## config.mk

```make
export PLATFORM = asap7
export DESIGN_NAME = reg_write_arbiter
export DESIGN_NICKNAME = d
export VERILOG_FILES = /design/src/rtl/reg_wr_pkg.sv /design/src/rtl/reg_write_arbiter_decoder.sv /design/src/rtl/reg_write_arbiter.sv
export SDC_FILE = /design/constraint.sdc
export NUM_CORES = 1
export LEC_CHECK = 0
export BUFFER_PORTS_ARGS = -buffer_cell BUFx2_ASAP7_75t_R
export CAP_MARGIN = 10
export CORE_ASPECT_RATIO = 1.4
export CORE_MARGIN = 0.5
export CORE_UTILIZATION = 50
export CORNER = TC
export DETAILED_ROUTE_END_ITERATION = 12
export HOLD_SLACK_MARGIN = 5.0
export PLACE_DENSITY_LB_ADDON = 0.2
export SETUP_SLACK_MARGIN = 50.0
export SLEW_MARGIN = 25
export SYNTH_ARGS = -nofsm -noshare
export SYNTH_HDL_FRONTEND = slang
export SYNTH_HIERARCHICAL = 1
export SYNTH_MINIMUM_KEEP_SIZE = 0
export SYNTH_SLANG_ARGS = --single-unit
export TNS_END_PERCENT = 1
```

## constraint.sdc

```tcl
# times in ps, capacitances in fF
create_clock -name clk -period 580 [get_ports clk]
set_clock_uncertainty 10 [all_clocks]
set_input_delay 87 -clock clk [delete_from_list [all_inputs] [get_ports clk]]
set_output_delay 87 -clock clk [all_outputs]
set_load 5 [all_outputs]
```

## src/rtl/reg_wr_pkg.sv

```systemverilog
// Shared types and constants for the register writeback arbiter:
// FSM state encoding, strobe bit positions and requester IDs.
package reg_wr_pkg;

    typedef enum logic [1:0] {
        ST_IDLE   = 2'd0,
        ST_WR_ALU = 2'd1,
        ST_WR_LD  = 2'd2
    } state_t;

    // Bit positions inside the 16-bit write strobe.
    localparam logic [3:0] SEL_WORD_BASE = 4'd0;
    localparam logic [3:0] SEL_HIGH_BASE = 4'd8;
    localparam logic [3:0] SEL_LOW_BASE  = 4'd12;

    // Requester IDs as reported on last_grant.
    localparam logic REQ_ALU = 1'b0;
    localparam logic REQ_LD  = 1'b1;

endpackage

```

## src/rtl/reg_write_arbiter_decoder.sv

```systemverilog
// Decoder: maps (reg, size, high_low) to a one-hot register-file strobe.
// Ports: reg_idx/size/high_low in; sel (16b one-hot or 0), illegal out.
module Decoder
    import reg_wr_pkg::*;
(
    input  logic [2:0]  reg_idx,
    input  logic        size,
    input  logic        high_low,
    output logic [15:0] sel,
    output logic        illegal
);

    always_comb begin
        sel     = '0;
        illegal = 1'b0;
        unique case (1'b1)
            size:
                sel = 16'h0001 << (SEL_WORD_BASE + {1'b0, reg_idx});
            (!size && reg_idx[2]):
                // Byte registers exist only for AX..DX.
                illegal = 1'b1;
            (!size && !reg_idx[2] && high_low):
                sel = 16'h0001 << (SEL_HIGH_BASE + {2'b00, reg_idx[1:0]});
            default:
                sel = 16'h0001 << (SEL_LOW_BASE + {2'b00, reg_idx[1:0]});
        endcase
    end

endmodule

```

## src/rtl/reg_write_arbiter.sv

```systemverilog
// Round-robin arbiter between ALU and load writeback into the register file.
// Ports: clk/rst; alu_* and ld_* valid/ready requests; rf_stall;
// registered wr_sel/wr_data strobe; last_grant (0 ALU, 1 LD).
// Optional REG_WR_ARB_ERR_EN adds err_illegal pulse and saturating err_cnt.
module reg_write_arbiter
    import reg_wr_pkg::*;
#(
    parameter int CNT_W = 8
) (
    input  logic             clk,
    input  logic             rst,
    input  logic             alu_valid,
    output logic             alu_ready,
    input  logic [2:0]       alu_reg,
    input  logic             alu_size,
    input  logic             alu_high_low,
    input  logic [15:0]      alu_data,
    input  logic             ld_valid,
    output logic             ld_ready,
    input  logic [2:0]       ld_reg,
    input  logic             ld_size,
    input  logic             ld_high_low,
    input  logic [15:0]      ld_data,
    input  logic             rf_stall,
    output logic [15:0]      wr_sel,
    output logic [15:0]      wr_data,
`ifdef REG_WR_ARB_ERR_EN
    output logic             err_illegal,
    output logic [CNT_W-1:0] err_cnt,
`endif
    output logic             last_grant
);

    state_t      state_q, state_d;
    logic        last_q;
    logic [15:0] sel_q, data_q;

    logic [15:0] alu_sel, ld_sel;
    logic        alu_ill, ld_ill;

    logic        grant_alu, grant_ld;
    logic        acc_alu, acc_ld, acc_any;
    logic [15:0] sel_mux, data_mux;
    logic        ill_mux;

    Decoder u_dec_alu (
        .reg_idx  (alu_reg),
        .size     (alu_size),
        .high_low (alu_high_low),
        .sel      (alu_sel),
        .illegal  (alu_ill)
    );

    Decoder u_dec_ld (
        .reg_idx  (ld_reg),
        .size     (ld_size),
        .high_low (ld_high_low),
        .sel      (ld_sel),
        .illegal  (ld_ill)
    );

    // On a tie the requester that did not win last time goes first.
    always_comb begin
        grant_alu = 1'b0;
        grant_ld  = 1'b0;
        if (alu_valid && ld_valid) begin
            if (last_q == REQ_LD) grant_alu = 1'b1;
            else                  grant_ld  = 1'b1;
        end else begin
            grant_alu = alu_valid;
            grant_ld  = ld_valid;
        end
    end

    assign alu_ready = !rst && !rf_stall && grant_alu;
    assign ld_ready  = !rst && !rf_stall && grant_ld;

    assign acc_alu = alu_valid && alu_ready;
    assign acc_ld  = ld_valid && ld_ready;
    assign acc_any = acc_alu || acc_ld;

    always_comb begin
        sel_mux  = alu_sel;
        ill_mux  = alu_ill;
        data_mux = alu_size ? alu_data : {8'h00, alu_data[7:0]};
        if (acc_ld) begin
            sel_mux  = ld_sel;
            ill_mux  = ld_ill;
            data_mux = ld_size ? ld_data : {8'h00, ld_data[7:0]};
        end
    end

    // Illegal byte writes are accepted but never leave IDLE.
    always_comb begin
        state_d = ST_IDLE;
        if (acc_alu && !alu_ill) state_d = ST_WR_ALU;
        else if (acc_ld && !ld_ill) state_d = ST_WR_LD;
    end

    always_ff @(posedge clk) begin
        if (rst) begin
            state_q <= ST_IDLE;
            sel_q   <= '0;
            data_q  <= '0;
            last_q  <= REQ_LD;
        end else begin
            state_q <= state_d;
            sel_q   <= (state_d != ST_IDLE) ? sel_mux : '0;
            data_q  <= (state_d != ST_IDLE) ? data_mux : '0;
            if (acc_any) last_q <= acc_ld;
        end
    end

    // Reset masks a strobe already sitting in the output register.
    assign wr_sel     = (rst || state_q == ST_IDLE) ? '0 : sel_q;
    assign wr_data    = (rst || state_q == ST_IDLE) ? '0 : data_q;
    assign last_grant = last_q;

`ifdef REG_WR_ARB_ERR_EN
    logic             err_q;
    logic [CNT_W-1:0] cnt_q;

    always_ff @(posedge clk) begin
        if (rst) begin
            err_q <= 1'b0;
            cnt_q <= '0;
        end else begin
            err_q <= acc_any && ill_mux;
            if (acc_any && ill_mux && cnt_q != {CNT_W{1'b1}})
                cnt_q <= cnt_q + 1'b1;
        end
    end

    assign err_illegal = err_q && !rst;
    assign err_cnt     = cnt_q;
`endif

endmodule

```

# == Word-level counts from Yosys, hierarchy flattened ==
# Cells that the tools add are included.
# totals
reg_bits,35
latch_bits,0
mem_bits_rw,0
romBits,0
out_inout_bits,35
n_memories,0
# op_classes
add_sub_neg,4
mul,0
div,0
order_cmp,0
n_eq_ne,0
shift,6
muxes,16
n_bitwise,1
reduce_logical,27
# op_table
operator,n
$mux 16,6
$pmux 16 s3,2
$shl 1x4->16 const A,4
$shl 1x3->16 const A,2
$logic_and 1x1->1,14
$add 3x3->4 const A,2
$add 4x2->4 const A,2
$logic_not 1->1,8
$mux 1,6
$mux 2,2
$logic_not 2->1,1
$logic_or 1x1->1,2
$reduce_bool 2->1,1
$reduce_or 2->1,1
$not 1->1,1

# == Depth between registers and ports, before layout ==
# Gate-level depths: netlist of the first run.
# depth
word_depth,10
ltp_mapped,7
depth_no_buf,5

# == By module ==
# The synthesis of the first run kept the hierarchy.
# by_module_without_submodules
module,n_inst,cells_each,area_per_inst_um2
reg_write_arbiter,1,129,19.596
Decoder,2,28,3.091

# == Worst setup path after synthesis of the first run ==
# Ideal clock, no wire load.
# synth_timing
path_type,input to output
startpoint,input rst
endpoint,output wr_data[0]
arrival_ps,204.0
required_time_ps,483.0
path_slack_ps,279.0
path_stages,4
path_buffers,2
cell_sequence,AO21x1 -> BUFx2 -> BUFx2 -> NOR2x1
# synth_between
elab_chain_len,2
# synth_lines
element,line,source
start: declaration,reg_write_arbiter.sv:11,"input logic rst,"
$logic_or 1x1->1,reg_write_arbiter.sv:116,assign wr_data = (rst || state_q == ST_IDLE) ? '0 : data_q;
$mux 16,reg_write_arbiter.sv:116,
end: declaration,reg_write_arbiter.sv:26,"output logic [15:0] wr_data,"
# Every way passes these cells.

# == Worst setup path after layout of the first run ==
# layout_timing
startpoint,input rst
endpoint,output wr_sel[4]
# layout_between
elab_chain_len,2
# layout_lines
element,line,source
$logic_or 1x1->1,reg_write_arbiter.sv:115,assign wr_sel = (rst || state_q == ST_IDLE) ? '0 : sel_q;
$mux 16,reg_write_arbiter.sv:115,
end: declaration,reg_write_arbiter.sv:25,"output logic [15:0] wr_sel,"
# Every way passes these cells.

==> results.tsv, run 1 <==
stage	metric	value	unit
critical_path	Top cell by count, worst path	BUFx2	
floorplanning	# rows	31	
cts	TritonCTS clock tree	done	
cts	CTS buffer count	5	
synth	syn_nets	232	
critical_path	critical-path maximum fanout	32	
min_path	Worst Hold Class	input port to flip-flop	
timing	Worst Tran Pin Value	149	ps
drt	M3 WL	257	µm
placed_design	port bufs	81	
critical_path	kind of cell adding the most delay to the critical path	buffers and inverters	
drt	Pre-antenna DRT Iters	3	
cts	post-CTS setup buffers	0	
layout	Layout Nets	302	
critical_path	critical path's slowest cell	BUFx3	
timing	Min Clock Period, post-route	351	ps
drt	WL M2	172	µm
synth	leading post-synthesis cells by cell area	DFFHQNx1 (40%), AO32x1 (13%), NOR2x1 (12%)	
synth	Seq/Total Area, Yosys	39.6	%
critical_path	Setup Crit Path Kind	input port to output port	
floorplanning	Starting Density	51.4	%
cts	worst skew pair latency	51	ps
floorplanning	die width	7.07	µm
critical_path	worst-path cell chain	BUFx2 -> AO21x1 -> BUFx3 -> NOR2x1 -> BUFx2	
timing	Max Fclk	2850	MHz
drt	Remaining DRCs	0	
layout	fillers	282	
synth	flip-flop and latch count after synthesis	35	
synth	compound-cell area share of the yosys netlist	17.2	%
critical_path	Worst EP arrival	254	ps
pwr	maximum VDD drop	1.04	mV
synth	Post-synth top cells	NOR2x1 (36), DFFHQNx1 (35), AO32x1 (29), AND4x1 (12), BUFx6f (10)	
critical_path	Crit path buffers/inverters	3	
drt	1st-iter DRT viols	22	
timing	Min Hold Slack	41.1	ps
floorplanning	Die H	9.50	µm
grt	largest net degree at the start of global routing	33	
cts	clk buf depth	2	
status	outcome	complete, no violations	
timing	final setup vio count	0	
drt	routed len/inst	1.60	µm
cts	cts hold-fix bufs	0	
synth	cell taking the most area after synthesis	DFFHQNx1	
timing	final worst-path cycle share	60.5	%
pwr	Pwr Total	0.135	mW
placed_design	Final Wtd Congestion	0.502	
layout	n_diodes	0	
synth	XOR/XNOR share of the synthesized area	0	%
pwr	Pleak	26.3	nW
grt	GRT Util Overall	9.68	%
timing	Final Hold Fails	0	
synth	synth unique cells	26	
synth	main combinational cell family by area after synthesis	simple AND/OR/NAND/NOR gates	
timing	worst rel slew slack	53.5	%
synth	async set or reset register ratio after synthesis	0	%
drt	final WL	506	µm
synth	cell count after synthesis	185	
synth	Cell Area, Synth	25.8	µm²
critical_path	Crit path required time	483	ps
critical_path	Worst Setup End Kind	output port	
floorplanning	Core ar.	50.2	µm²
timing	Max Transition Viols Final	0	
synth	simple-gate portion of the synthesized area	31.4	%
timing	RSZ-0062 raised after global routing	false	
placed_design	Detail Placement HPWL	389	µm
pwr	Power Density	4220	mW/mm²
cts	H-tree levels	2	
cts	clk root buf	BUFx2	
cts	post-CTS sizing	0	
critical_path	Max stage delay on crit path	60	ps
synth	Avg Inst Size Synth	0.139	µm²
critical_path	R2R setup slack	311	ps
synth	most numerous cell in the Yosys netlist	NOR2x1	
grt	global-route wire length before repair	823	µm
timing	Setup TNS Final	0	ps
placed_design	dpl cells	310	
layout	area grow syn2layout	23.9	%
flow_run	Max-cap violations	0	
layout	Final Non-Filler Cells	317	
layout	layout cell share with drive strength beyond 1	47.5	%
drt	DR vias	2033	
grt	vias in the first global route	1964	
synth	Synth Flop Type	DFFHQNx1	
grt	total global routing overflow	0	
synth	post-synthesis adder-cell area fraction	0	%
drt	remaining antenna violation count	0	
floorplanning	Die Area	67.1	µm²
floorplanning	IO Count	82	
drt	M4 wire len	55	µm
cts	Sink Count	35	
cts	CTS clock-pin slew for the worst setup and hold paths	31	ps
critical_path	type of origin of the critical path	input port	
synth	Yosys top cell area share	39.6	%
drt	vias per cell	6.41	
synth	Synthesis Warnings	34	
-- final timing paths --
check / startpoint / endpoint / cells past startpoint
max: rst / wr_sel[4] / 5
min: alu_data[15] / data_q[15]$_SDFF_PP0_ / 2
max reg2reg: last_grant$_SDFFE_PP1P_ / data_q[1]$_SDFF_PP0_ / 3
min reg2reg: last_grant$_SDFFE_PP1P_ / last_grant$_SDFFE_PP1P_ / 2
-- routing by layer --
| metal | share of wire [%] | GRT usage [%] |
|---|---|---|
| M2 | 34 | 18.1 |
| M3 | 51 | 21.3 |
| M4 | 11 | 3.76 |
| M5 | 4.2 | 3.69 |
| M6 | 0 | 0 |
| M7 | 0 | 0 |
-- registers in the layout, summed over array words and instances, names as in the netlist --
| name | count |
|---|---|
| state_q | 2 |
| last_grant | 1 |
| sel_q | 16 |
| data_q | 16 |
-- power by group --
part           internal, mW  switching, mW
Sequential           0.0729       0.000804
Combinational       0.00815         0.0120
Clock                0.0191         0.0217
Total                 0.100         0.0346
-- stage by stage --
| stage | area (µm²) | utilization [%] | setup WS (ps) |
|---|---|---|---|
| 5_1_grt | 31.9 | 63.7 | 220 |
| 3_5_place_dp | 31.3 | 62.3 | 230 |
| 4_1_cts | 31.9 | 63.7 | 231 |
| 6_report | 31.9 | 63.7 | 229 |
| 3_3_place_gp | 31.3 | 62.3 | 234 |
| 2_1_floorplan | 25.8 | - | 279 |
-- logic make-up (layout without fill, tap and decap cells) --
| logic type | after synthesis | count (layout) |
|---|---|---|
| AOI/OAI and AO/OA | 38 | 38 |
| buffers and inverters | 32 | 102 |
| DFF | 35 | 35 |
| and+or+nand+nor | 80 | 80 |
-- cells in the final DEF (no fill, tap or decap) --
| master | synthesis | layout |
|---|---|---|
| AND5x1 | 1 | 1 |
| AO32x1 | 29 | 29 |
| INVx2 | 6 | 6 |
| OR5x1 | 2 | 2 |
| DFFHQNx1 | 35 | 35 |
| BUFx2 | 7 | 86 |
| AND3x2 | 6 | 6 |
| NOR2x2 | 3 | 3 |
| BUFx10 | 0 | 1 |
| AND4x2 | 6 | 6 |
| AO32x2 | 3 | 3 |
| AND3x1 | 8 | 8 |
| NOR2x1 | 36 | 36 |
| AND2x2 | 2 | 2 |
| OA211x2 | 1 | 1 |
| OA21x2 | 1 | 1 |
| INVx1 | 5 | 5 |
| AOI211x1 | 1 | 1 |
| BUFx4f | 0 | 1 |
| INVx3 | 2 | 2 |
| NAND2x1 | 1 | 1 |
| AO21x1 | 3 | 3 |
| BUFx3 | 1 | 1 |
| OR3x1 | 1 | 1 |
| NOR3x2 | 2 | 2 |
| AND4x1 | 12 | 12 |
-- cell type report --
class / instances / area (µm²) / share of cell area, %
Clock buffer: 7 / 0.685 / 2.15
Tap cell: 62 / 1.81 / 5.66
Inverter: 13 / 0.714 / 2.24
Timing Repair Buffer: 82 / 5.99 / 18.8
Multi-Input combinational cell: 118 / 12.5 / 39.3
Sequential cell: 35 / 10.2 / 31.9
Power figures use the tool's default switching activity.
==> run 2: changes to the inputs <==
CORE_UTILIZATION = 45   (was 50)
clock period = 294 ps   (was 580 ps; I/O delays follow)
==> run 2 against run 1 <==
Effect of this change:
- worst hold slack lost 32 ps
- critical path depth shrank 1
- clock-buffer cell count shrank 1
- sequential share of layout area shrank 3.2 points
==> results.tsv, run 2 (synthesis gave the netlist of run 1 again) <==
stage	metric	value	unit
status	outcome	complete, no violations	
flow_run	Max-cap violations	0	
critical_path	reg2reg end	data_q[11]$_SDFF_PP0_	
cts	clk root buf	BUFx2	
critical_path	Worst Setup End Kind	output port	
floorplanning	Die H	9.95	µm
floorplanning	Core ar.	56.3	µm²
timing	Min Clock Period, post-route	265	ps
drt	Remaining DRCs	0	
critical_path	Crit path required time	240	ps
critical_path	type of origin of the critical path	flip-flop	
grt	largest net degree at the start of global routing	26	
timing	worst rel slew slack	80.4	%
layout	Layout Nets	343	
pwr	Pwr Total	0.260	mW
placed_design	Area after DPL	31.9	µm²
timing	Final Hold Fails	0	
cts	CTS clock-pin slew for the worst setup and hold paths	31	ps
drt	1st-iter DRT viols	50	
layout	layout cell share with drive strength beyond 1	55.1	%
min_path	Worst Hold Class	input port to flip-flop	
min_path	Hold EP	state_q[0]$_SDFF_PP0_	
placed_design	port bufs	81	
placed_design	dpl cells	320	
drt	Pre-antenna DRT Iters	4	
floorplanning	Starting Density	45.8	%
pwr	maximum VDD drop	1.79	mV
floorplanning	IO Count	82	
cts	clk buf depth	2	
grt	vias in the first global route	2143	
layout	area grow syn2layout	37.6	%
cts	Sink Count	35	
critical_path	critical-path maximum fanout	11	
critical_path	launching point of the worst reg2reg path	last_grant$_SDFFE_PP1P_	
timing	Setup TNS Final	0	ps
floorplanning	# rows	33	
timing	Max Fclk	3780	MHz
layout	n_diodes	0	
grt	GRT Util Overall	9.94	%
timing	Max Transition Viols Final	0	
timing	final worst-path cycle share	90.0	%
min_path	hold_sp	alu_valid	
drt	final WL	570	µm
layout	Final Non-Filler Cells	362	
timing	RSZ-0062 raised after global routing	true	
timing	Min Hold Slack	8.97	ps
drt	vias per cell	6.28	
pwr	Power Density	7340	mW/mm²
cts	worst skew pair latency	51	ps
drt	routed len/inst	1.57	µm
min_path	hold depth	2	
cts	CTS buffer count	5	
pwr	Pleak	31.9	nW
layout	top flop regs	data_q (16), sel_q (16), state_q (2)	
drt	remaining antenna violation count	0	
cts	TritonCTS clock tree	done	
grt	global-route wire length before repair	915	µm
layout	fin area	35.5	µm²
critical_path	Register-to-Register Path Depth	5	
floorplanning	die width	7.40	µm
critical_path	Worst EP arrival	211	ps
floorplanning	Die Area	73.6	µm²
drt	M3 WL	297	µm
critical_path	R2R setup slack	57	ps
grt	total global routing overflow	0	
critical_path	Setup Crit Path Kind	flip-flop to output port	
timing	final setup vio count	0	
drt	DR vias	2274	
drt	M4 wire len	57	µm
cts	H-tree levels	2	
placed_design	Detail Placement HPWL	394	µm
timing	Worst Tran Pin Value	62.8	ps
layout	most frequent cells in the layout	BUFx2 (104), NOR2x1 (36), DFFHQNx1 (35)	
placed_design	Final Wtd Congestion	0.502	
layout	most common cell after layout, fill and taps aside	BUFx2	
drt	WL M2	194	µm
## run 2: cell types whose count changed in the layout (fill, tap and decap cells not counted), sizes merged
| cell | before | now |
|---|---|---|
| BUF | 89 | 129 |
| INV | 13 | 14 |
## run 2: through the flow
step                      setup slack (ps)  util, %
after global routing                  20.7     63.0
after global placement                47.8     56.7
final                                 29.4     63.0
after CTS                             30.7     63.0
after floorplan                       70.1        -
after detailed placement              45.5     56.7
## run 2: worst max-delay path by stage
stage | endpoint | cells past startpoint | slack, ps | startpoint
6_report | wr_data[5] | 4 | 29 | state_q[1]$_SDFF_PP0_
3_3_place_gp | wr_data[7] | 5 | 48 | rst
5_1_grt | wr_data[5] | 4 | 21 | state_q[1]$_SDFF_PP0_
2_1_floorplan | sel_q[0]$_SDFF_PP0_ | 7 | 70 | alu_reg[2]
3_5_place_dp | wr_sel[1] | 5 | 45 | rst
4_1_cts | wr_sel[7] | 4 | 31 | state_q[1]$_SDFF_PP0_
## run 2: metal layers
| metal | GRT usage (%) | vias to the layer above | share of wire [%] |
|---|---|---|---|
| M7 | 0 | - | 0 |
| M6 | 0 | 0 | 0 |
| M5 | 3.35 | 0 | 3.5 |
| M4 | 2.59 | 41 | 10 |
| M3 | 21.8 | 182 | 52 |
| M2 | 20.1 | 1144 | 34 |
| M1 | - | 907 | - |
## run 2: layout make-up
| type | count | area (µm²) |
|---|---|---|
| Fill cell | 312 | 20.8 |
| Multi-Input combinational cell | 118 | 12.6 |
| Sequential cell | 35 | 10.2 |
| Timing Repair Buffer | 123 | 9.56 |
| Tap cell | 66 | 1.92 |
| Inverter | 13 | 0.714 |
| Clock buffer | 6 | 0.437 |
| Clock inverter | 1 | 0.0729 |
## run 2: repair_timing
item | 4_1_cts | 5_1_grt
gates resized for setup | 26 | 0
hold buffers | 33 | 0
setup buffers | 1 | 0
endpoints found under the hold margin | 17 | 0
cloned | 1 | 0
endpoints found under the setup margin | 34 | 35
pin swaps | 0 | 0
## run 2: critical path: stages (launching register included)
cell and delay (ps):
DFFHQNx1 52, AO21x2 34, BUFx10 30, NOR2x1 14
BUFx3 25
## run 2: power by group
part	switching [mW]	internal, mW
logic	0.0264	0.0232
clock network	0.0432	0.0221
registers	0.00142	0.144
==> run 3: changes to the inputs <==
ABC_AREA = 1   (was not set)
CAP_MARGIN = 0   (was 10)
CORE_UTILIZATION = 50   (was 45)
REMOVE_ABC_BUFFERS = 1   (was not set)
==> run 3 against run 2 <==
Effect of this change:
- die area increased by 53%
- fmax fell by 2.2%
- critical path depth rose by 1
- utilization increased by 1.6 points
- cell area increased by 62%
- largest power group unchanged
==> results.tsv, run 3 <==
stage	metric	value	unit
cts	TritonCTS clock tree	done	
drt	Remaining DRCs	0	
drt	routed len/inst	1.37	µm
timing	worst rel slew slack	64.8	%
synth	Post-synth top cells	INVx1 (93), NOR2x1 (60), NOR3x1 (48), AND2x2 (36), DFFHQNx1 (35)	
grt	global routing usage on M4	1.91	%
critical_path	Worst Setup End Kind	output port	
cts	Sink Count	35	
layout	fin area	57.6	µm²
synth	Avg Inst Size Synth	0.115	µm²
pwr	maximum VDD drop	2.61	mV
floorplanning	IO Count	82	
cts	CTS buffer count	5	
synth	cell count after synthesis	403	
floorplanning	Starting Density	51.9	%
drt	remaining antenna violation count	0	
critical_path	type of origin of the critical path	flip-flop	
layout	Layout Nets	532	
flow_run	Max-cap violations	0	
synth	most numerous cell in the Yosys netlist	INVx1	
critical_path	Crit path required time	240	ps
critical_path	worst-path cell chain	AOI21x1 -> BUFx6f -> BUFx12f -> AND2x2 -> BUFx6f	
layout	most frequent cells in the layout	INVx1 (93), NOR2x1 (60), BUFx2 (53)	
drt	1st-iter DRT viols	19	
synth	Synthesis Warnings	34	
timing	Final Hold Fails	0	
floorplanning	Core ar.	89.1	µm²
synth	synth unique cells	18	
pwr	Power Density	5970	mW/mm²
critical_path	R2R setup slack	42	ps
timing	final setup vio count	0	
drt	vias per cell	5.44	
critical_path	Setup Crit Path Kind	flip-flop to output port	
timing	RSZ-0062 raised after global routing	true	
timing	final setup margin	23.4	ps
layout	top flop regs	data_q (16), sel_q (16), state_q (2)	
cts	H-tree levels	2	
min_path	hold_sp	ld_valid	
placed_design	Final Wtd Congestion	0.513	
drt	Pre-antenna DRT Iters	4	
layout	layout cell share with drive strength beyond 1	38.3	%
floorplanning	die width	9.13	µm
min_path	hold depth	3	
synth	cell taking the most area after synthesis	DFFHQNx1	
min_path	Hold EP	state_q[1]$_SDFF_PP0_	
drt	final WL	776	µm
grt	GRT Util Overall	9.33	%
layout	area grow syn2layout	24.6	%
floorplanning	Die H	12.4	µm
synth	async set or reset register ratio after synthesis	0	%
synth	Cell Area, Synth	46.2	µm²
cts	clk buf depth	2	
critical_path	Max stage delay on crit path	54	ps
status	outcome	complete, no violations	
cts	CTS clock-pin slew for the worst setup and hold paths	21	ps
critical_path	Register-to-Register Path Depth	6	
placed_design	Area after DPL	53.2	µm²
placed_design	Detail Placement HPWL	571	µm
placed_design	port bufs	81	
grt	largest net degree at the start of global routing	27	
grt	M3 Use GR	21.7	%
timing	Worst Tran Pin Value	113	ps
synth	Seq/Total Area, Yosys	22.1	%
floorplanning	Die Area	113	µm²
grt	total global routing overflow	0	
timing	Max Fclk	3700	MHz
timing	final worst-path cycle share	92.0	%
cts	worst skew pair latency	55	ps
grt	GR Util M2	17.6	%
critical_path	launching point of the worst reg2reg path	last_grant$_SDFFE_PP1P_	
layout	n_diodes	0	
critical_path	Top cell by count, worst path	BUFx6f	
grt	vias in the first global route	3319	
critical_path	reg2reg end	data_q[5]$_SDFF_PP0_	
synth	Synth Flop Type	DFFHQNx1	
timing	Max Transition Viols Final	0	
grt	global-route wire length before repair	1.37	mm
synth	leading post-synthesis cells by cell area	DFFHQNx1 (22%), NOR3x1 (17%), NOR2x1 (11%)	
layout	fillers	526	
timing	Min Clock Period, post-route	271	ps
synth	flip-flop and latch count after synthesis	35	
critical_path	critical path's slowest cell	DFFHQNx1	
min_path	Worst Hold Class	input port to flip-flop	
layout	most common cell after layout, fill and taps aside	INVx1	
pwr	Pleak	53.4	nW
floorplanning	# rows	41	
placed_design	pre-CTS setup slack	38.7	ps
grt	GRT Max-Usage Layer	M3	
critical_path	Worst EP arrival	217	ps
synth	Yosys top cell area share	22.1	%
critical_path	critical-path maximum fanout	7	
cts	clk root buf	BUFx4	
drt	DR vias	3088	
-- run 3: changes by cell type after synthesis, moves of 29 or more --
cell	previous run	this run
NOR3x1	0	48
AND2x2	2	36
AO32x1	29	0
NOR2x2	3	32
AOI21x1	0	34
INVx1	5	93
-- run 3: repair_timing --
item / CTS / global route
hold buffers: 0 / 0
gates resized for setup: 104 / 0
pin swaps: 1 / 1
gates cloned: 3 / 0
endpoints found under the setup margin: 58 / 60
setup buffers: 1 / 0
-- run 3: power by group --
part / switching (mW) / internal (mW)
combinational: 0.0670 / 0.0327
sequential: 0.000983 / 0.144
clock: 0.0473 / 0.0516
total: 0.115 / 0.229
-- run 3: area by class of cell --
cell class / instances / area, µm² / area share [%]
multi-input cells: 247 / 29.5 / 51.1
flip-flops and latches: 35 / 10.2 / 17.7
clock buffers: 8 / 0.860 / 1.49
well taps: 82 / 2.39 / 4.15
repair buffers: 100 / 10.4 / 18.1
inverters: 96 / 4.26 / 7.39
-- run 3: logic make-up (layout without fill, tap and decap cells) --
kind of cell | count (synthesis) | after routing | share of synthesized area (%)
AOI/OAI and AO/OA | 37 | 37 | 9.33
and+or+nand+nor | 210 | 210 | 52.9
buffers and inverters | 121 | 204 | 15.7
DFF | 35 | 35 | 22.1
-- run 3: metrics by stage --
step / TNS (ps) / hold WS, ps / power, mW / util (%) / std cells
floorplan: -6691 / 48.6 / 0.218 / - / 378
global placement: 0 / 73.3 / 0.247 / 59.7 / 556
detailed placement: 0 / 73.7 / 0.248 / 59.7 / 556
CTS: 0 / 10.8 / 0.346 / 64.7 / 568
global route: 0 / 11.5 / 0.355 / 64.7 / 568
finish: 0 / 12.0 / 0.344 / 64.7 / 568
-- run 3: how the worst max path moves through the flow --
stage / slack, ps / startpoint / endpoint
detailed placement: 39 / rst / data_q[3]$_SDFF_PP0_
global placement: 38 / rst / data_q[3]$_SDFF_PP0_
CTS: 23 / state_q[0]$_SDFF_PP0_ / wr_data[6]
global route: 15 / state_q[1]$_SDFF_PP0_ / wr_data[9]
finish: 23 / state_q[1]$_SDFF_PP0_ / wr_data[7]
floorplan: -205 / last_grant$_SDFFE_PP1P_ / data_q[3]$_SDFF_PP0_
-- run 3: per-layer routing --
layer	wire length (µm)	up-vias
M7	0	-
M1	-	1337
M6	0	0
M5	36	0
M4	33	57
M2	268	1581
M3	438	113
-- run 3: critical path: cells and delay by family, from the launching register on --
kind | cells | cell delay (ps)
buffers and inverters | 3 | 65
DFF | 1 | 54
AOI/OAI and AO/OA | 1 | 16
and+or+nand+nor | 1 | 21
